**src/rtl/ad_bus_pkg.sv**
```systemverilog
// Shared types for the multiplexed address/data bus master: one-hot phase
// states, default bus width and the registered request command.
package ad_bus_pkg;

  localparam int unsigned AD_W_DEFAULT = 8;

  typedef enum logic [4:0] {
    IDLE   = 5'b00001,
    ADDR   = 5'b00010,
    STROBE = 5'b00100,
    TURN   = 5'b01000,
    DONE   = 5'b10000
  } ad_bus_state_e;

  typedef struct packed {
    logic                    write;
    logic [AD_W_DEFAULT-1:0] addr;
    logic [AD_W_DEFAULT-1:0] wdata;
  } ad_bus_cmd_t;

endpackage

```
**src/rtl/ad_bus_phase_counter.sv**
```systemverilog
// Loadable down-counter with a zero flag; times the STROBE and TURN phases.
module ad_bus_phase_counter #(
  parameter int unsigned CNT_W = 2
) (
  input  logic             clock,
  input  logic             reset,
  input  logic             load,
  input  logic [CNT_W-1:0] load_val,
  input  logic             dec,
  output logic             zero
);

  logic [CNT_W-1:0] cnt_q;
  logic [CNT_W-1:0] cnt_d;

  always_comb begin
    cnt_d = cnt_q;
    if (load) begin
      cnt_d = load_val;
    end else if (dec && (cnt_q != '0)) begin
      cnt_d = cnt_q - CNT_W'(1);
    end
  end

  always_ff @(posedge clock) begin
    if (reset) begin
      cnt_q <= '0;
    end else begin
      cnt_q <= cnt_d;
    end
  end

  assign zero = (cnt_q == '0);

endmodule

```
**src/rtl/ad_bus_master.sv**
```systemverilog
// Initiator for the multiplexed AD bus: one ADDR / STROBE / TURN / DONE
// bus cycle per accepted request, with a one-cycle response pulse.
module ad_bus_master
  import ad_bus_pkg::*;
#(
  parameter int unsigned AD_W          = AD_W_DEFAULT,
  parameter int          STROBE_CYCLES = 2,
  parameter int          TURN_CYCLES   = 1
) (
  input  logic            clock,
  input  logic            reset,
  input  logic            req_valid,
  output logic            req_ready,
  input  logic            req_write,
  input  logic [AD_W-1:0] req_addr,
  input  logic [AD_W-1:0] req_wdata,
  output logic            rsp_valid,
  output logic [AD_W-1:0] rsp_rdata,
  output logic [AD_W-1:0] ad_out,
  output logic            ad_oe,
  input  logic [AD_W-1:0] ad_in,
  output logic            ALE,
  output logic            CS,
  output logic            rdb,
  output logic            wrb
);

  if (STROBE_CYCLES < 1 || TURN_CYCLES < 1) begin : g_bad_cycles
    $error("ad_bus_master: STROBE_CYCLES and TURN_CYCLES must both be >= 1");
  end

  localparam int unsigned MAX_CYC     = (STROBE_CYCLES > TURN_CYCLES) ? STROBE_CYCLES : TURN_CYCLES;
  localparam int unsigned CNT_W       = $clog2(MAX_CYC + 1);
  localparam logic [CNT_W-1:0] STROBE_LOAD = CNT_W'(STROBE_CYCLES - 1);
  localparam logic [CNT_W-1:0] TURN_LOAD   = CNT_W'(TURN_CYCLES - 1);

  // Same shape as ad_bus_cmd_t, but sized by AD_W so non-default widths build.
  typedef struct packed {
    logic            write;
    logic [AD_W-1:0] addr;
    logic [AD_W-1:0] wdata;
  } cmd_t;

  ad_bus_state_e   state_q, state_d;
  cmd_t            cmd_q, cmd_d;
  logic [AD_W-1:0] rdata_q, rdata_d;
  logic            cnt_load, cnt_dec, cnt_zero;
  logic [CNT_W-1:0] cnt_load_val;

  ad_bus_phase_counter #(
    .CNT_W (CNT_W)
  ) u_phase_counter (
    .clock    (clock),
    .reset    (reset),
    .load     (cnt_load),
    .load_val (cnt_load_val),
    .dec      (cnt_dec),
    .zero     (cnt_zero)
  );

  always_comb begin
    state_d      = state_q;
    cmd_d        = cmd_q;
    rdata_d      = rdata_q;
    cnt_load     = 1'b0;
    cnt_load_val = '0;
    cnt_dec      = 1'b0;
    case (state_q)
      IDLE: begin
        if (req_valid) begin
          cmd_d   = '{write: req_write, addr: req_addr, wdata: req_wdata};
          state_d = ADDR;
        end
      end
      ADDR: begin
        cnt_load     = 1'b1;
        cnt_load_val = STROBE_LOAD;
        state_d      = STROBE;
      end
      STROBE: begin
        if (cnt_zero) begin
          cnt_load     = 1'b1;
          cnt_load_val = TURN_LOAD;
          state_d      = TURN;
          if (!cmd_q.write) begin
            rdata_d = ad_in;
          end
        end else begin
          cnt_dec = 1'b1;
        end
      end
      TURN: begin
        if (cnt_zero) begin
          state_d = DONE;
        end else begin
          cnt_dec = 1'b1;
        end
      end
      DONE:    state_d = IDLE;
      default: state_d = IDLE;
    endcase
  end

  // Bus outputs are pure decodes of the state plus the registered command.
  always_comb begin
    req_ready = 1'b0;
    rsp_valid = 1'b0;
    ALE       = 1'b0;
    CS        = 1'b0;
    rdb       = 1'b1;
    wrb       = 1'b1;
    ad_oe     = 1'b0;
    ad_out    = '0;
    case (state_q)
      IDLE: req_ready = 1'b1;
      ADDR: begin
        ALE    = 1'b1;
        CS     = 1'b1;
        ad_oe  = 1'b1;
        ad_out = cmd_q.addr;
      end
      STROBE: begin
        CS = 1'b1;
        if (cmd_q.write) begin
          wrb    = 1'b0;
          ad_oe  = 1'b1;
          ad_out = cmd_q.wdata;
        end else begin
          rdb = 1'b0;
        end
      end
      DONE:    rsp_valid = 1'b1;
      default: ;
    endcase
  end

  always_ff @(posedge clock) begin
    if (reset) begin
      state_q <= IDLE;
      cmd_q   <= '0;
      rdata_q <= '0;
    end else begin
      state_q <= state_d;
      cmd_q   <= cmd_d;
      rdata_q <= rdata_d;
    end
  end

  assign rsp_rdata = rdata_q;

endmodule
```
**config.mk**
```make
export PLATFORM = asap7
export DESIGN_NAME = ad_bus_master
export DESIGN_NICKNAME = d
export VERILOG_FILES = /design/src/rtl/ad_bus_pkg.sv /design/src/rtl/ad_bus_phase_counter.sv /design/src/rtl/ad_bus_master.sv
export SDC_FILE = /design/constraint.sdc
export NUM_CORES = 1
export LEC_CHECK = 0
export BUFFER_PORTS_ARGS = -buffer_cell BUFx4_ASAP7_75t_R
export CELL_PAD_IN_SITES_DETAIL_PLACEMENT = 1
export CELL_PAD_IN_SITES_GLOBAL_PLACEMENT = 2
export CORE_MARGIN = 1
export CORE_UTILIZATION = 33
export CORNER = TC
export DETAILED_ROUTE_END_ITERATION = 7
export GPL_TIMING_DRIVEN = 0
export PLACE_DENSITY = 0.9
export SYNTH_ARGS = -nofsm -noshare
export SYNTH_HDL_FRONTEND = slang
export SYNTH_HIERARCHICAL = 1
export SYNTH_MINIMUM_KEEP_SIZE = 0
export SYNTH_SLANG_ARGS = --single-unit
```
**constraint.sdc**
```tcl
# times in ps, capacitances in fF
create_clock -name clock -period 310 [get_ports clock]
set_clock_uncertainty 15 [all_clocks]
set_input_delay 0 -clock clock [delete_from_list [all_inputs] [get_ports clock]]
set_output_delay 0 -clock clock [all_outputs]
set_load 5 [all_outputs]
```
**asap7_excerpts/config.mk**
```make
# From asap7/config.mk (excerpt)
# A value set with ?= is a default, which the design's own settings replace.
export DONT_USE_CELLS          = *x1p*_ASAP7* *xp*_ASAP7*
export DONT_USE_CELLS          += SDF* ICG*
export IO_PLACER_H             ?= M4
export IO_PLACER_V             ?= M5
export PLACE_DENSITY ?= 0.60
export MIN_ROUTING_LAYER       ?= M2
export MIN_CLK_ROUTING_LAYER   ?= M4
export MAX_ROUTING_LAYER       ?= M7
```
**asap7_excerpts/tech.lef**
```lef
# From asap7/lef/asap7_tech_1x_201209.lef (excerpt)
LAYER M2
  TYPE ROUTING ;
  DIRECTION HORIZONTAL ;
  WIDTH 0.018 ;
  PITCH 0.045 0.036 ;
END M2
LAYER M3
  TYPE ROUTING ;
  DIRECTION VERTICAL ;
  PITCH 0.036 ;
  WIDTH 0.018 ;
END M3
LAYER M4
  TYPE ROUTING ;
  DIRECTION HORIZONTAL ;
  PITCH 0.048 ;
  WIDTH 0.024 ;
END M4
LAYER M5
  TYPE ROUTING ;
  DIRECTION VERTICAL ;
  PITCH 0.048 ;
  WIDTH 0.024 ;
END M5
LAYER M6
  TYPE ROUTING ;
  DIRECTION HORIZONTAL ;
  PITCH 0.064 ;
  WIDTH 0.032 ;
END M6
LAYER M7
  TYPE ROUTING ;
  DIRECTION VERTICAL ;
  PITCH 0.064 ;
  WIDTH 0.032 ;
  TYPE ROUTING ;
  DIRECTION VERTICAL ;
END M7
# From asap7/lef/asap7sc7p5t_28_R_1x_220121a.lef (excerpt)
SITE asap7sc7p5t
  CLASS CORE ;
  SIZE 0.054 BY 0.270 ;
END asap7sc7p5t
```
**asap7_excerpts/setRC.tcl**
```tcl
# From asap7/setRC.tcl (excerpt)
# kohm/um and fF/um, for estimates until the routed wires are extracted.
set_layer_rc -layer M2 -resistance 4.62311E-02 -capacitance 1.84542E-01
set_layer_rc -layer M3 -resistance 3.63251E-02 -capacitance 1.53955E-01
set_layer_rc -layer M4 -resistance 2.03083E-02 -capacitance 1.89434E-01
set_layer_rc -layer M5 -resistance 1.93005E-02 -capacitance 1.71593E-01
set_layer_rc -layer M6 -resistance 1.18619E-02 -capacitance 1.76146E-01
set_layer_rc -layer M7 -resistance 1.25311E-02 -capacitance 1.47030E-01
set_wire_rc -signal -resistance 3.23151E-02 -capacitance 1.73323E-01
set_wire_rc -clock -resistance 5.13971E-02 -capacitance 1.44549E-01
```
**asap7_excerpts/cells.lib**
```liberty
/* An excerpt, not the whole library; the values are those that the flow read. It holds, for a
   selection of cell families, the type with the most instances after synthesis of the first run.
   Some cells of the worst setup path after synthesis of the first run are included. Some of that
   path's arcs have their delay table, in full. Where several tables fit an arc's edges, the slowest
   sets its delay; tables that set no delay on this path are left out. Further tables are examples,
   with their first few index points only. Units and nominal conditions, the same in each file, are
   given once. Everything else is left out. */
/* asap7/lib/NLDM/asap7sc7p5t_INVBUF_RVT_TT_nldm_220122.lib.gz */
library (asap7sc7p5t_INVBUF_RVT_TT_nldm_211120) {
  delay_model : table_lookup;
  capacitive_load_unit (1,ff);
  leakage_power_unit : "1pW";
  time_unit : "1ps";
  voltage_unit : "1V";
  input_threshold_pct_fall : 50;
  input_threshold_pct_rise : 50;
  nom_temperature : 25;
  nom_voltage : 0.7;
  output_threshold_pct_fall : 50;
  output_threshold_pct_rise : 50;
  slew_lower_threshold_pct_fall : 10;
  slew_lower_threshold_pct_rise : 10;
  slew_upper_threshold_pct_fall : 90;
  slew_upper_threshold_pct_rise : 90;
  operating_conditions (PVT_0P7V_25C) {
    process : 1;
    temperature : 25;
    voltage : 0.7;
  }
  lu_table_template (delay_template_7x7_x1) {
    variable_1 : input_net_transition;
    variable_2 : total_output_net_capacitance;
  }
  cell (INVx1_ASAP7_75t_R) {
    area : 0.04374;
    pin (Y) {
      direction : output;
      function : "!A";
      timing () {
        related_pin : "A";
        timing_sense : negative_unate;
        timing_type : combinational;
        cell_fall (delay_template_7x7_x1) {
          index_1 ("5, 10, 20, 40, 80, 160, 320");
          index_2 ("0.72, 1.44, 2.88, 5.76, 11.52, 23.04, 46.08");
          values ( \
            "6.00518, 8.39622, 13.0781, 22.4237, 41.1426, 78.379, 153.031", \
            "7.71302, 10.1596, 14.8368, 24.1492, 42.761, 80.0613, 154.617", \
            "10.1061, 13.3743, 18.4017, 27.697, 46.399, 83.5346, 158.105", \
            "13.269, 17.8226, 24.5832, 35.049, 53.655, 90.7296, 165.181", \
            "17.3575, 23.7179, 33.1966, 47.1425, 68.0362, 105.158, 179.514", \
            "22.5185, 31.2389, 44.3655, 63.7283, 92.1292, 134.491, 208.906", \
            "28.6074, 40.4989, 58.5851, 85.3283, 124.678, 182.428, 267.697" \
          );
        }
      }
    }
    pin (A) {
      direction : input;
      capacitance : 0.619928;
    }
  }
}
/* asap7/lib/NLDM/asap7sc7p5t_OA_RVT_TT_nldm_211120.lib.gz */
library (asap7sc7p5t_OA_RVT_TT_nldm_211120) {
  lu_table_template (delay_template_7x7_x1) {
    variable_1 : input_net_transition;
    variable_2 : total_output_net_capacitance;
  }
  cell (OA211x2_ASAP7_75t_R) {
    area : 0.11664;
    leakage_power () {
      value : 158.446;
    }
    pin (Y) {
      direction : output;
      function : "(A1 * B * C) + (A2 * B * C)";
      timing () {
        related_pin : "C";
        timing_sense : positive_unate;
        timing_type : combinational;
        when : "(A1 * A2 * B)";
        cell_fall (delay_template_7x7_x1) {
          index_1 ("5, 10, 20, 40, 80, 160, 320");
          index_2 ("1.44, 2.88, 5.76, 11.52, 23.04, 46.08, 92.16");
          values ( \
            "37.0058, 41.0607, 47.5157, 58.1901, 77.7215, 115.512, 190.652", \
            "38.6479, 42.7264, 49.1665, 59.8445, 79.4002, 117.215, 192.336", \
            "42.104, 46.1781, 52.5883, 63.3702, 82.926, 120.724, 195.861", \
            "49.774, 53.8421, 60.2916, 71.0875, 90.6308, 128.458, 203.58", \
            "64.0913, 68.2256, 74.6866, 85.4773, 104.973, 142.811, 217.838", \
            "86.499, 91.0953, 98.195, 109.334, 129.061, 166.855, 241.953", \
            "118.42, 123.889, 131.769, 143.737, 163.894, 201.632, 276.585" \
          );
        }
      }
    }
    pin (A1) {
      direction : input;
      capacitance : 0.488092;
    }
    pin (A2) {
      direction : input;
      capacitance : 0.516908;
    }
    pin (B) {
      direction : input;
      capacitance : 0.393812;
    }
    pin (C) {
      direction : input;
      capacitance : 0.404454;
    }
  }
}
/* asap7/lib/NLDM/asap7sc7p5t_SEQ_RVT_TT_nldm_220123.lib */
library (asap7sc7p5t_SEQ_RVT_TT_nldm_220123) {
  power_lut_template (passive_power_template_7x1) {
    variable_1 : input_transition_time;
  }
  cell (DFFHQNx1_ASAP7_75t_R) {
    area : 0.2916;
    leakage_power () {
      value : 229.737;
    }
    pin (QN) {
      direction : output;
      function : "IQN";
    }
    pin (CLK) {
      direction : input;
      capacitance : 0.474736;
      internal_power () {
        when : "(!D * !QN)";
        fall_power (passive_power_template_7x1) {
          index_1 ("5, 10");
          values ( \
            "0.573837, 0.570405" \
          );
        }
      }
    }
    pin (D) {
      direction : input;
      capacitance : 0.558822;
    }
    ff (IQN,IQNN) {
      clocked_on : "CLK";
      next_state : "!D";
    }
  }
}
/* asap7/lib/NLDM/asap7sc7p5t_SIMPLE_RVT_TT_nldm_211120.lib.gz */
library (asap7sc7p5t_SIMPLE_RVT_TT_nldm_211120) {
  lu_table_template (delay_template_7x7_x1) {
    variable_1 : input_net_transition;
    variable_2 : total_output_net_capacitance;
  }
  cell (NAND2x1_ASAP7_75t_R) {
    area : 0.08748;
    leakage_power () {
      value : 91.2355;
    }
    pin (Y) {
      direction : output;
      function : "(!A) + (!B)";
    }
    pin (A) {
      direction : input;
      capacitance : 0.990183;
    }
    pin (B) {
      direction : input;
      capacitance : 0.990331;
    }
  }
  cell (OR4x1_ASAP7_75t_R) {
    area : 0.10206;
    pin (Y) {
      direction : output;
      function : "(A) + (B) + (C) + (D)";
      timing () {
        related_pin : "D";
        timing_sense : positive_unate;
        timing_type : combinational;
        cell_fall (delay_template_7x7_x1) {
          index_1 ("5, 10, 20, 40, 80, 160, 320");
          index_2 ("0.72, 1.44, 2.88, 5.76, 11.52, 23.04, 46.08");
          values ( \
            "36.674, 40.7448, 47.3437, 58.3922, 78.1093, 115.792, 190.54", \
            "37.6846, 41.7428, 48.3407, 59.393, 79.099, 116.809, 191.546", \
            "39.549, 43.6281, 50.2253, 61.2706, 80.98, 118.685, 193.412", \
            "42.9612, 47.0284, 53.5922, 64.6341, 84.3385, 122.039, 196.768", \
            "47.8582, 52.0525, 58.8766, 70.0989, 89.9795, 127.712, 202.461", \
            "54.7942, 59.236, 66.3184, 77.8726, 98.0583, 136.125, 210.858", \
            "65.7483, 70.5089, 78.165, 90.1969, 110.737, 148.931, 224.166" \
          );
        }
      }
    }
    pin (A) {
      direction : input;
      capacitance : 0.596175;
    }
    pin (B) {
      direction : input;
      capacitance : 0.551855;
    }
    pin (C) {
      direction : input;
      capacitance : 0.547777;
    }
    pin (D) {
      direction : input;
      capacitance : 0.567232;
    }
  }
}
```
## After elaboration in Yosys (flattened, before gate mapping)

Index checks and enable logic that the tools add are counted.

- Logic and storage cells: 47
- Bits in read-only memories: 0
- Memories kept: 0
- Bits in latches: 0
- Bits of input ports: 28
- RAM bits: 0
- Output and inout port bits: 23
- Register bits after elaboration: 32

- Reduce and logical (&&, ||, !) cells: 9
- Bitwise logic cells: 1
- Multiply operators: 0
- Mux-type cells: 22
- Divide/modulo/power cells: 0
- $lt $le $gt $ge: 0
- Equality and inequality tests: 8
- Add/sub/neg operators: 1
- Shift-type cells: 0

Operators by type and width:

| cell | count |
|---|---|
| case mux 5 bit (4 select lines) | 1 |
| case mux 8 bit (2 select lines) | 1 |
| 2-to-1 mux 5 bit | 3 |
| 2-to-1 mux 1 bit | 12 |
| 2-to-1 mux 8 bit | 1 |
| != test 2 bit (second input constant) | 3 |
| AND reduction 3 bit | 2 |
| equality test 5 x 1 -> 1 bit (second input constant) | 1 |
| equality test 5 x 2 -> 1 bit (second input constant) | 1 |
| equality test 5 x 3 -> 1 bit (second input constant) | 1 |
| equality test 5 x 4 -> 1 bit (second input constant) | 1 |
| equality test 5 bit (second input constant) | 1 |
| 2-to-1 mux 2 bit | 2 |
| case mux 1 bit (2 select lines) | 2 |
| nonzero test 2 bit | 2 |
| OR reduction 2 bit | 2 |
| zero test 2 bit | 1 |
| AND reduction 2 bit | 1 |
| subtractor 2 x 1 -> 2 bit (second input constant) | 1 |
| logical AND 1 bit | 1 |
| inverter 1 bit | 1 |

## Depth between registers and ports, before layout

Gate-level depths: netlist of the first run.

- Depth after elaboration: 6
- Mapped depth: 8
- Depth with buffers taken out: 7

## Hierarchy

The synthesis of the first run kept the hierarchy.

By module, submodules not included:

| module | area an instance (um2) | times used | cells each |
|---|---|---|---|
| ad_bus_master | 20.310 | 1 | 148 |
| ad_bus_phase_counter | 1.545 | 1 | 12 |

## Least setup slack after synthesis of the first run

No wires, ideal clock.

- Path type: register to register
- Start: register state_q[2]
- End: register u_phase_counter.cnt_q[0]
- Path slack: 15.5 ps
- Data required time: 273.5 ps
- Stages on the path, launching flop included: 9
- Path buffers: 1
- Arrival: 258.0 ps
- Period minus slack after synthesis: 294.5 ps
- Cell sequence: DFFHQNx1 > BUFx6f > NAND2x2 > OR4x1 > INVx1 > AO21x1 > INVx1 > OA211x2 > AOI211x1

- Elaborated cells on any way between the ends: 10
- Classes of those cells: eq/ne: 3; mux: 4; reduce/logical: 3

RTL lines:

| element | RTL line | text |
|---|---|---|
| from (decl) | ad_bus_master.sv:44 | `ad_bus_state_e state_q, state_d;` |
| from (signal assigned) | ad_bus_master.sv:143 | `state_q <= state_d;` |
| equality test 5 x 3 -> 1 bit or equality test 5 x 2 -> 1 bit (tied branches) | ad_bus_master.sv:68 | `case (state_q)` |
| case mux 1 bit (2 select lines) * | ad_bus_master.sv:68 |  |
| via cnt_load | ad_bus_master.sv:47 | `logic cnt_load, cnt_dec, cnt_zero;` |
| 2-to-1 mux 2 bit or nonzero test 2 bit (tied branches) | -- |  |
| to (signal assigned) | ad_bus_phase_counter.sv:29 | `cnt_q <= cnt_d;` |
| to (decl) | ad_bus_phase_counter.sv:13 | `logic [CNT_W-1:0] cnt_q;` |

Mark *: on every way through the listed nets, which the timed path passes. The rest lies on a longest branch.
A chain may end at the register's enable or synchronous reset.

## Worst setup path in the final report of the first run

- Start: register state_q[3]
- End: output port ad_out[5]

- Cells in the longest elaborated chain, start to end: 2
- Elaborated cells on any way between the ends: 3
- Classes of those cells: eq/ne: 2; mux: 1

Ends and longest elaborated chain:

| element | RTL line | text |
|---|---|---|
| equality test 5 x 3 -> 1 bit or equality test 5 x 2 -> 1 bit (tied branches) | ad_bus_master.sv:114 | `case (state_q)` |
| case mux 8 bit (2 select lines) * | ad_bus_master.sv:114 |  |
| to (decl) | ad_bus_master.sv:19 | `output logic [AD_W-1:0] ad_out,` |

Every way passes the cells marked *; elsewhere a longest branch is shown, timed or not.

## The excerpt's cells in the synthesized netlist of the first run

Cells by type:

| cell | count | total area (um2) |
|---|---|---|
| DFFHQNx1 | 32 | 9.331 |
| NAND2x1 | 31 | 2.712 |
| OA211x2 | 26 | 3.033 |
| INVx1 | 19 | 0.831 |
| OR4x1 | 4 | 0.408 |
| types not in the excerpt (22) | 48 | 5.540 |
| total | 160 | 21.855 |

## Worst setup path after synthesis of the first run, arc by arc

No wires, ideal clock.

- Path type: register to register
- Launch clock arrival: 0.0 ps

Arcs:

| cell | pins | edge in and out | input transition (ps) | fanout | output load (fF) | cell delay (ps) | arrival at the output (ps) |
|---|---|---|---|---|---|---|---|
| DFFHQNx1 | CLK -> QN | rise -> rise | 0.0 | 1 | 1.20 | 48.4 | 48.4 |
| BUFx6f | A -> Y | rise -> rise | 22.5 | 9 | 6.71 | 23.5 | 71.9 |
| NAND2x2 | A -> Y | rise -> fall | 14.4 | 2 | 1.07 | 8.9 | 80.8 |
| OR4x1 | D -> Y | fall -> fall | 8.7 | 2 | 1.15 | 39.9 | 120.7 |
| INVx1 | A -> Y | fall -> rise | 17.4 | 5 | 7.22 | 37.2 | 157.9 |
| AO21x1 | B -> Y | rise -> rise | 65.4 | 4 | 3.52 | 37.9 | 195.8 |
| INVx1 | A -> Y | rise -> fall | 35.0 | 1 | 0.40 | 10.6 | 206.4 |
| OA211x2 | C -> Y | fall -> fall | 11.2 | 1 | 0.88 | 37.5 | 243.9 |
| AOI211x1 | B -> Y | fall -> rise | 13.7 | 1 | 0.56 | 14.2 | 258.0 |

- Arrival: 258.0 ps
- Data required time: 273.5 ps
- Path slack: 15.5 ps

==> results of run 1 <==
==> final cells by class <==
class	instances	share of cell area
timing repair buffer	120	0.301
clock buffer	8	0.0253
tie	1	0.00125
buffer	13	0.0461
multi-input combinational	95	0.288
sequential	32	0.266
inverter	19	0.0249
tap	58	0.0482
==> cells by family after synthesis <==
| family | share of synthesized area |
|---|---|
| AND/OR/NAND/NOR | 0.229 |
| XOR/XNOR | 0.00734 |
| other | 0.00200 |
| buffers and inverters | 0.109 |
| flip-flops | 0.427 |
| AO/OA/AOI/OAI | 0.226 |
==> worst max path at each step <==
stage | to | slack, ps | from
after floorplan | u_phase_counter/cnt_q[0] | 15 | state_q[2]
after global placement | u_phase_counter/cnt_q[0] | 20 | state_q[0]
after detailed placement | u_phase_counter/cnt_q[0] | 19 | state_q[0]
after CTS | ad_out[7] | 3 | state_q[3]
after global routing | ad_out[5] | -2 | state_q[3]
final | ad_out[5] | 6 | state_q[3]
==> through the flow <==
stage          hold WS (ps)  setup slack [ps]
6_report               3.08              6.43
5_1_grt               0.337             -1.63
4_1_cts               0.888              2.85
3_5_place_dp           7.71              19.0
3_3_place_gp           7.53              20.2
2_1_floorplan         -19.3              15.5
==> flip-flops by register name (all words and copies together), names as in the netlist <==
signal and count:
state_q 5, rsp_rdata 8, u_phase_counter/cnt_q 2, cmd_q 17
==> worst min-delay path, cell delays in order <==
cell and delay (ps):
BUFx2 15, BUFx4 24, BUFx2 18, OA211x2 30
==> power by group through the flow <==
| stage | Combinational (mW) | Sequential [mW] | Clock, mW |
|---|---|---|---|
| CTS | 0.0677 | 0.142 | 0.0915 |
| floorplan | 0.0398 | 0.147 | 0 |
| detailed placement | 0.0556 | 0.148 | 0 |
| global placement | 0.0555 | 0.148 | 0 |
| global route | 0.0749 | 0.143 | 0.0960 |
| finish | 0.0717 | 0.142 | 0.0913 |
==> metal layers <==
metal | share of wire | up-vias | GRT usage
M4 | 0.065 | 36 | 0.0207
M5 | 0.053 | 0 | 0.0359
M7 | 0 | - | 0
M6 | 0 | 0 | 0
M3 | 0.52 | 103 | 0.141
M2 | 0.36 | 1033 | 0.137
M1 | - | 800 | -
==> synthesized netlist by cell type, drive strengths merged <==
library cell,instances,area [um2]
INV,19,0.831
AOI21,1,0.117
AND2,1,0.0875
BUF,13,1.55
AO21,1,0.0875
OR2,2,0.175
TIELO,1,0.0437
NOR2,4,0.350
OA211,26,3.03
AND5,2,0.233
AOI22,1,0.146
DFFHQN,32,9.33
OR3,3,0.262
OR5,1,0.117
NAND2,32,2.86
XNOR2,1,0.160
OR4,4,0.408
AOI211,1,0.175
AND3,4,0.350
OAI22,8,1.17
OA21,1,0.102
OAI21,1,0.117
NAND3,1,0.160
==> cell usage in the layout, fill, tap and decap left out, types with 7 or more instances in the layout <==
master    Yosys  routed
DFFHQNx1     32      32
NAND2x1      31      31
BUFx3         3       7
BUFx6f        5      12
BUFx2         4      74
OAI22x1       8       8
INVx1        19      18
BUFx4         0      42
OA211x2      26      26
==> timing repair <==
| item | CTS | global route |
|---|---|---|
| setup buffers | 0 | 3 |
| hold buffers | 57 | 9 |
| endpoints found under the hold margin | 32 | 9 |
| cloned | 0 | 1 |
| resized for setup | 10 | 11 |
| setup endpoints to repair | 9 | 9 |
| pin swaps | 0 | 3 |
==> results.md, run 1 <==
* Outcome: completed
* Slew headroom at 0.829
* Placed Instances at 268
* Clk buf depth at 2
* Largest net degree at the start of global routing at 11
* Worst-path cell chain: BUFx6f > INVx4 > OR4x1 > OR3x1 > BUFx3 > OAI22x1 > BUFx6f
* Switch share at 0.260
* Yosys warns at 33
* Worst r2r path cells at 7
* Slew Limit Fails at 0
* PortBufs at 50
* Net Sw Power at 0.0794 mW
* CP max FO at 6
* Register Area at 9.33 um2
* Lkg Pwr at 36.3 nW
* Vias per std cell at 5.70
* R2R setup slack at 19 ps
* Total of max-cap violations at 0
* Cell family with most CP delay: buffers and inverters
* First-pass GRT wire length at 873 um
* Tmin final at 304 ps
* Sequential group share of total power at 0.466
* Share of layout cells above drive strength 1 at 0.604
* Initial Util at 0.345
* Worst slew pin tran at 54.6 ps
* Worst path slowest cell: DFFHQNx1
* Total power at 0.305 mW
* Crit-path max cell delay at 59 ps
* Final core occ at 0.554
* Clock latency on the worst-skew pair at 51 ps
* Worst min path class: in -> reg
* Clock slew at reported path FFs at 32 ps
* RSZ-0062 raised after global routing: yes
* WL M2 at 207 um
* Post-synthesis sequential area ratio at 0.427
* Reg2Reg Launch Point: state_q[0]
* DPL Wire Length at 341 um
* WL/cell at 1.68 um
* TritonRoute pass-1 iters at 4
* Post-route antenna net violation count at 0
* Yosys reg bits at 32
* Number of global-route vias before repair at 1969
* Non-Filler Instances at 346
* Routability Congestion at 0.520
* Clk sinks at 32
* Cell Area, Synth at 21.9 um2
* Clock power share at 0.299
* Die Ht at 10.1 um
* DRC viols at 0
* Power Density at 8690 nW/um2
* CP required at 295 ps
* Hold Fails Final Rpt at 0
* Cell Area, Placed at 28.6 um2
* FF-to-FF End: u_phase_counter/cnt_q[0]
* Multi-input logic area at 10.1 um2
* Crit path kind: reg -> out
* Area of the core at 63.4 um2
* # nets final at 315
* Global route overflow at 0
* CTS tree: done
* Min-delay src: req_write
* Routed length on M3 at 304 um
* Mapped Cells at 160
* Die ar. at 103 um2
* Hold depth at 4
* Cell variety after synth at 27
* Global-route usage over all layers at 0.0686
* Int Power at 0.226 mW
* H-tree Lvls at 2
* Critical Path AT at 289 ps
* Crit end category: output port
* VDD IR max at 2.30 mV
* CTS Buf Count at 5
* Design area at 35.1 um2
* WHS Endpoint: cmd_q[16]
* Post-synth net total at 188
* Syn-to-layout area delta at 60.6%
* CP bufs+invs at 4
* Antenna Cells at 0
* DRT iter0 DRCs at 9
* Final period util at 0.979
* Crit-path most repeated cell: BUFx6f
* Root buffer cell: BUFx2
* Finish-stage setup viols at 0
* Avg Cell Area, Syn at 0.137 um2
* Fmax at 3290 MHz
* Fillcell total at 466
* Cell row count at 29
* Setup TNS at 0 ps
* Critical Path Source Type: flop
* Vias at 1972
* Wirelength, routed at 582 um
* Width of the die at 10.1 um
* M4 WL post-DR at 38 um
* Critical Path Stages at 7
* Comb power frac at 0.235
* Ports at 51
Power figures use the tool's default switching activity.
==> inputs of run 2 (changes only) <==
--- a/config.mk
+++ b/config.mk
@@ -14,6 +14,7 @@
 export DETAILED_ROUTE_END_ITERATION = 7
 export GPL_TIMING_DRIVEN = 0
 export PLACE_DENSITY = 0.9
+export SETUP_SLACK_MARGIN = 20.0
 export SYNTH_ARGS = -nofsm -noshare
 export SYNTH_HDL_FRONTEND = slang
 export SYNTH_HIERARCHICAL = 1
==> results.md, run 2 (synthesis results as in run 1) <==
* Outcome: completed
* Most common cell after layout, fill and taps aside: BUFx2
* Worst min path class: in -> reg
* Lkg Pwr at 39.5 nW (+8.7%)
* Worst-path cell chain: BUFx6f > INVx4 > OR4x1 > OR3x1 > BUFx6f > OAI22x1 > BUFx6f
* Width of the die at 10.1 um (unchanged)
* Placed Instances at 268 (unchanged)
* Non-Filler Instances at 356 (+2.9%)
* CP required at 295 ps (about the same)
* Reg with most FFs: cmd_q
* RSZ-0062 raised after global routing: yes
* Routed length on M3 at 346 um (+14%)
* WL M2 at 220 um (+6.3%)
* Clock slew at reported path FFs at 34 ps (+2 ps)
* CTS Buf Count at 5 (unchanged)
* Final period util at 0.968 (-0.0109)
* Global-route usage over all layers at 0.0747 (+0.00613)
* Register Area at 9.33 um2 (unchanged)
* Wirelength, routed at 645 um (+11%)
* Root buffer cell: BUFx2
* Share of layout cells above drive strength 1 at 0.624 (+0.0200)
* Finish-stage setup viols at 0 (unchanged)
* Area of the core at 63.4 um2 (unchanged)
* Vias per std cell at 5.67 (-0.44%)
* Tmin final at 300 ps (-3.37 ps)
* Worst path slowest cell: DFFHQNx1
* First-pass GRT wire length at 951 um (+8.9%)
* TritonRoute pass-1 iters at 3 (-1)
* Cell row count at 29 (unchanged)
* Worst r2r path cells at 9 (+2)
* Antenna Cells at 0 (unchanged)
* WHS Endpoint: cmd_q[12]
* Clock latency on the worst-skew pair at 51 ps (about the same)
* Max FFs per register at 17 (unchanged)
* Crit path kind: reg -> out
* Critical Path Source Type: flop
* M4 WL post-DR at 47 um (+24%)
* Crit-path max cell delay at 59 ps (about the same)
* Routability Congestion at 0.517 (-0.56%)
* Syn-to-layout area delta at 66.9%
* Post-route antenna net violation count at 0 (unchanged)
* Critical Path AT at 285 ps (-3 ps)
* CTS tree: done
* Slew headroom at 0.829 (about the same)
* Number of global-route vias before repair at 2080 (+5.6%)
* WL/cell at 1.81 um (+7.7%)
* Multi-input logic area at 10.1 um2 (+0.14%)
* Clk sinks at 32 (unchanged)
* Fmax at 3330 MHz (+1.1%)
* Initial Util at 0.345 (unchanged)
* R2R setup slack at 25 ps (+6 ps)
* Min-delay src: req_addr[4]
* H-tree Lvls at 2 (unchanged)
* Ports at 51 (unchanged)
* PortBufs at 50 (unchanged)
* Most frequent cells in the layout: BUFx2 (78), BUFx4 (39), DFFHQNx1 (32)
* Clk buf depth at 2 (unchanged)
* Worst slew pin tran at 54.7 ps (+0.0999 ps)
* Die ar. at 103 um2 (unchanged)
* Fin Hold WS at 2.40 ps (-0.677 ps)
* Vias at 2020 (+2.4%)
* Die Ht at 10.1 um (unchanged)
* DPL Wire Length at 357 um (+4.8%)
* Setup TNS at 0 ps (unchanged)
* Crit end category: output port
* Largest net degree at the start of global routing at 12 (+1)
* VDD IR max at 2.75 mV (+20%)
* DRT iter0 DRCs at 25 (+16)
* # nets final at 325 (+3.2%)
* Hold depth at 4 (unchanged)
* Crit-path most repeated cell: BUFx6f
* Hold Fails Final Rpt at 0 (unchanged)
* Global route overflow at 0 (unchanged)
* DRC viols at 0 (unchanged)
* Fillcell total at 474 (+1.7%)
* Reg2Reg Launch Point: state_q[3]
* FF-to-FF End: u_phase_counter/cnt_q[0]
* Slew Limit Fails at 0 (unchanged)
* Total of max-cap violations at 0 (unchanged)
* CP max FO at 5 (-1)
* Power Density at 8930 nW/um2 (+2.7%)
-- run 2: cell types whose count changed in the layout (fill, tap and decap cells not counted), sizes merged --
cell,before,now
BUF,141,150
INV,19,20
-- run 2: per-layer routing --
layer	track usage	share of wire	vias up
M1	-	-	820
M3	0.163	0.54	100
M6	0	0	0
M5	0.0334	0.048	0
M4	0.0211	0.073	36
M7	0	0	-
M2	0.144	0.34	1064
-- run 2: timing repair --
action / in CTS / in global routing
setup buffers: 5 / 3
endpoints found under the hold margin: 32 / 9
pin swaps: 4 / 3
hold buffers: 61 / 9
setup endpoints to repair: 11 / 12
resized for setup: 28 / 6
cloned: 2 / 0
-- run 2: worst max-delay path, delay by kind of cell, from the launching register on --
family | cells | cell delay (ps)
flops | 1 | 59
buf+inv | 4 | 79
simple gates | 2 | 74
compound gates | 1 | 18
-- run 2: worst max path at each step --
| stage | start | endpoint | slack [ps] | cells after the start |
|---|---|---|---|---|
| detailed placement | state_q[1] | u_phase_counter/cnt_q[0] | 23 | 6 |
| global placement | state_q[1] | u_phase_counter/cnt_q[0] | 27 | 6 |
| finish | state_q[3] | ad_out[7] | 10 | 7 |
| floorplan | state_q[2] | u_phase_counter/cnt_q[0] | 30 | 8 |
| CTS | state_q[3] | ad_out[0] | 7 | 7 |
| global route | state_q[3] | ad_out[3] | -0.03 | 7 |
-- run 2: layout make-up --
| cell class | instances | area share |
|---|---|---|
| inverters | 19 | 0.0244 |
| clock inverters | 1 | 0.00200 |
| flip-flops and latches | 32 | 0.256 |
| plain buffers | 13 | 0.0460 |
| repair buffers | 130 | 0.319 |
| tie cells | 1 | 0.00120 |
| clock buffers | 7 | 0.0276 |
| well taps | 58 | 0.0464 |
| multi-input cells | 95 | 0.277 |
-- run 2: metrics by stage --
step	setup slack [ps]	cell area, um2	power [mW]	utilization
floorplan	30.4	21.9	0.187	-
global placement	26.6	28.7	0.203	0.452
detailed placement	22.6	28.7	0.204	0.452
CTS	7.47	35.4	0.322	0.558
global route	-0.0278	36.5	0.333	0.575
finish	9.80	36.5	0.326	0.575
-- run 2: report_power, final --
group | internal [mW] | switching, mW | total (mW) | leakage (nW)
registers | 0.134 | 0.00813 | 0.142 | 7.14
clock network | 0.0631 | 0.0457 | 0.109 | 1.44
logic | 0.0446 | 0.0304 | 0.0749 | 30.9
==> inputs of run 3 (changes only) <==
--- a/config.mk
+++ b/config.mk
@@ -14,6 +14,7 @@
 export DETAILED_ROUTE_END_ITERATION = 7
 export GPL_TIMING_DRIVEN = 0
 export PLACE_DENSITY = 0.9
+export REMOVE_ABC_BUFFERS = 1
 export SETUP_SLACK_MARGIN = 20.0
 export SYNTH_ARGS = -nofsm -noshare
 export SYNTH_HDL_FRONTEND = slang
==> constraint.sdc (replaced) <==
# times in ps, capacitances in fF
create_clock -name clock -period 300 [get_ports clock]
set_clock_uncertainty 15 [all_clocks]
set_input_delay 0 -clock clock [delete_from_list [all_inputs] [get_ports clock]]
set_output_delay 0 -clock clock [all_outputs]
set_load 5 [all_outputs]
==> results.md, run 3 (synthesis results as in run 1) <==
* DRT iter0 DRCs at 29 (+16%)
* Setup TNS at 0 ps (unchanged)
* Fillcell total at 485 (+2.3%)
* Global route overflow at 0 (unchanged)
* Finish-stage setup viols at 0 (unchanged)
* Initial Util at 0.345 (unchanged)
* Design area at 35.3 um2 (-3.2%)
* Switch share at 0.281 (+0.0229)
* H-tree Lvls at 2 (unchanged)
* Number of global-route vias before repair at 2012 (-3.3%)
* CP required at 285 ps (-10 ps)
* Cell row count at 29 (unchanged)
* Wirelength, routed at 615 um (-4.7%)
* Clk buf depth at 2 (unchanged)
* DPL Wire Length at 307 um (-14%)
* Post-route antenna net violation count at 0 (unchanged)
* Crit end category: output port
* Total of max-cap violations at 0 (unchanged)
* Net Sw Power at 0.0849 mW (+0.93%)
* Comb power frac at 0.243 (+0.013)
* Critical Path Source Type: flop
* Sequential group share of total power at 0.487 (+0.051)
* Lkg Pwr at 37.2 nW (-5.8%)
* First-pass GRT wire length at 935 um (-1.7%)
* Vias at 2052 (+1.6%)
* Area of the core at 63.4 um2 (unchanged)
* Share of layout cells above drive strength 1 at 0.643 (+0.0185)
* Multi-input logic area at 10.4 um2 (+3.0%)
* Worst min path class: in -> reg
* Worst slew pin tran at 141 ps (+86.3 ps)
* CTS Buf Count at 5 (unchanged)
* Most frequent cells in the layout: BUFx2 (76), BUFx4 (39), NAND2x1 (31)
* Clk sinks at 32 (unchanged)
* VDD IR max at 1.99 mV (-28%)
* Outcome: completed
* Hold Fails Final Rpt at 0 (unchanged)
* Tmin final at 290 ps
* Vias per std cell at 5.88 (+3.6%)
* Min-delay src: req_wdata[2]
* Global-route usage over all layers at 0.0737 (-0.00104)
* # nets final at 318 (-2.2%)
* Antenna Cells at 0 (unchanged)
* Syn-to-layout area delta at 61.5%
* Most common cell after layout, fill and taps aside: BUFx2
* PortBufs at 50 (unchanged)
* Crit path from: state_q[3]
* Slew Limit Fails at 0 (unchanged)
* Final period util at 0.966
* Max FFs per register at 17 (unchanged)
* Clock latency on the worst-skew pair at 51 ps (about the same)
* Clock power share at 0.269 (-0.065)
* CP max FO at 5 (unchanged)
* Root buffer cell: BUFx2
* Fmax at 3450 MHz
* Power Density at 8550 nW/um2 (-4.2%)
* WL/cell at 1.76 um (-2.7%)
* Non-Filler Instances at 349 (-2.0%)
* Cell Area, Placed at 27.1 um2 (-5.4%)
* Final core occ at 0.557 (-0.0186)
* Register Area at 9.36 um2 (+0.31%)
* Int Power at 0.217 mW (-10%)
* Slew headroom at 0.559 (-0.270)
* Largest net degree at the start of global routing at 26 (+14)
* RSZ-0062 raised after global routing: yes
* WL M2 at 217 um (-1.4%)
* Critical Path AT at 275 ps (-10 ps)
* Die Ht at 10.1 um (unchanged)
* TritonRoute pass-1 iters at 4 (+1)
* Width of the die at 10.1 um (unchanged)
* Routed length on M3 at 308 um (-11%)
* Crit path kind: reg -> out
* Clock slew at reported path FFs at 33 ps (about the same)
* CTS tree: done
* Routability Congestion at 0.502 (-3.0%)
* Ports at 51 (unchanged)
* Reg with most FFs: cmd_q
* M4 WL post-DR at 61 um (+30%)
* DRC viols at 0 (unchanged)
* Die ar. at 103 um2 (unchanged)
* Reg2Reg Launch Point: state_q[3]
* Placed Instances at 255 (-4.9%)
==> run 3: cell type report <==
class | count | share of cell area
flip-flops and latches | 32 | 0.265
inverters | 19 | 0.0252
clock buffers | 7 | 0.0182
clock inverters | 1 | 0.00207
well taps | 58 | 0.0479
multi-input cells | 97 | 0.295
tie cells | 1 | 0.00124
repair buffers | 134 | 0.345
==> run 3: per-stage QoR <==
step                hold WS (ps)  worst slack, ps  total power, mW
floorplan                  -19.3            -71.0            0.186
global placement            12.9            -68.9            0.203
detailed placement          13.1            -71.5            0.204
CTS                        -46.0             10.1            0.298
global route              0.0420             3.28            0.309
finish                      2.15             10.2            0.302
==> run 3: final timing paths <==
check,end,slack [ps],depth (start not counted)
setup / recovery,ad_out[7],10,5
hold / removal,cmd_q[2],2,4
setup reg to reg,state_q[3],14,8
hold reg to reg,u_phase_counter/cnt_q[1],63,3
==> run 3: critical path: stages (launching register included) <==
cell and delay [ps]:
DFFHQNx2 67, INVx2 13, OR4x1 45, OR3x2 49, OAI22x1 23, BUFx6f 24
==> run 3: power by group through the flow <==
| stage | clock (mW) | combinational (mW) | sequential, mW |
|---|---|---|---|
| after floorplan | 0 | 0.0344 | 0.152 |
| after global placement | 0 | 0.0507 | 0.153 |
| after detailed placement | 0 | 0.0509 | 0.153 |
| after CTS | 0.0818 | 0.0693 | 0.147 |
| after global routing | 0.0847 | 0.0768 | 0.148 |
| final | 0.0813 | 0.0735 | 0.147 |
==> run 3: what timing repair did <==
| item | in CTS | in global routing |
|---|---|---|
| setup buffers | 12 | 1 |
| hold buffers | 57 | 13 |
| pin swaps | 7 | 3 |
| cloned | 3 | 0 |
| gates resized for setup | 38 | 3 |
| setup endpoints to repair | 39 | 28 |
| hold endpoints to repair | 32 | 15 |
==> run 3: routing by layer <==
metal	global-route usage	share of wire	vias up
M4	0.0393	0.099	30
M7	0	0	-
M6	0	0	0
M3	0.146	0.50	127
M2	0.148	0.35	1083
M5	0.0266	0.044	0
M1	-	-	812
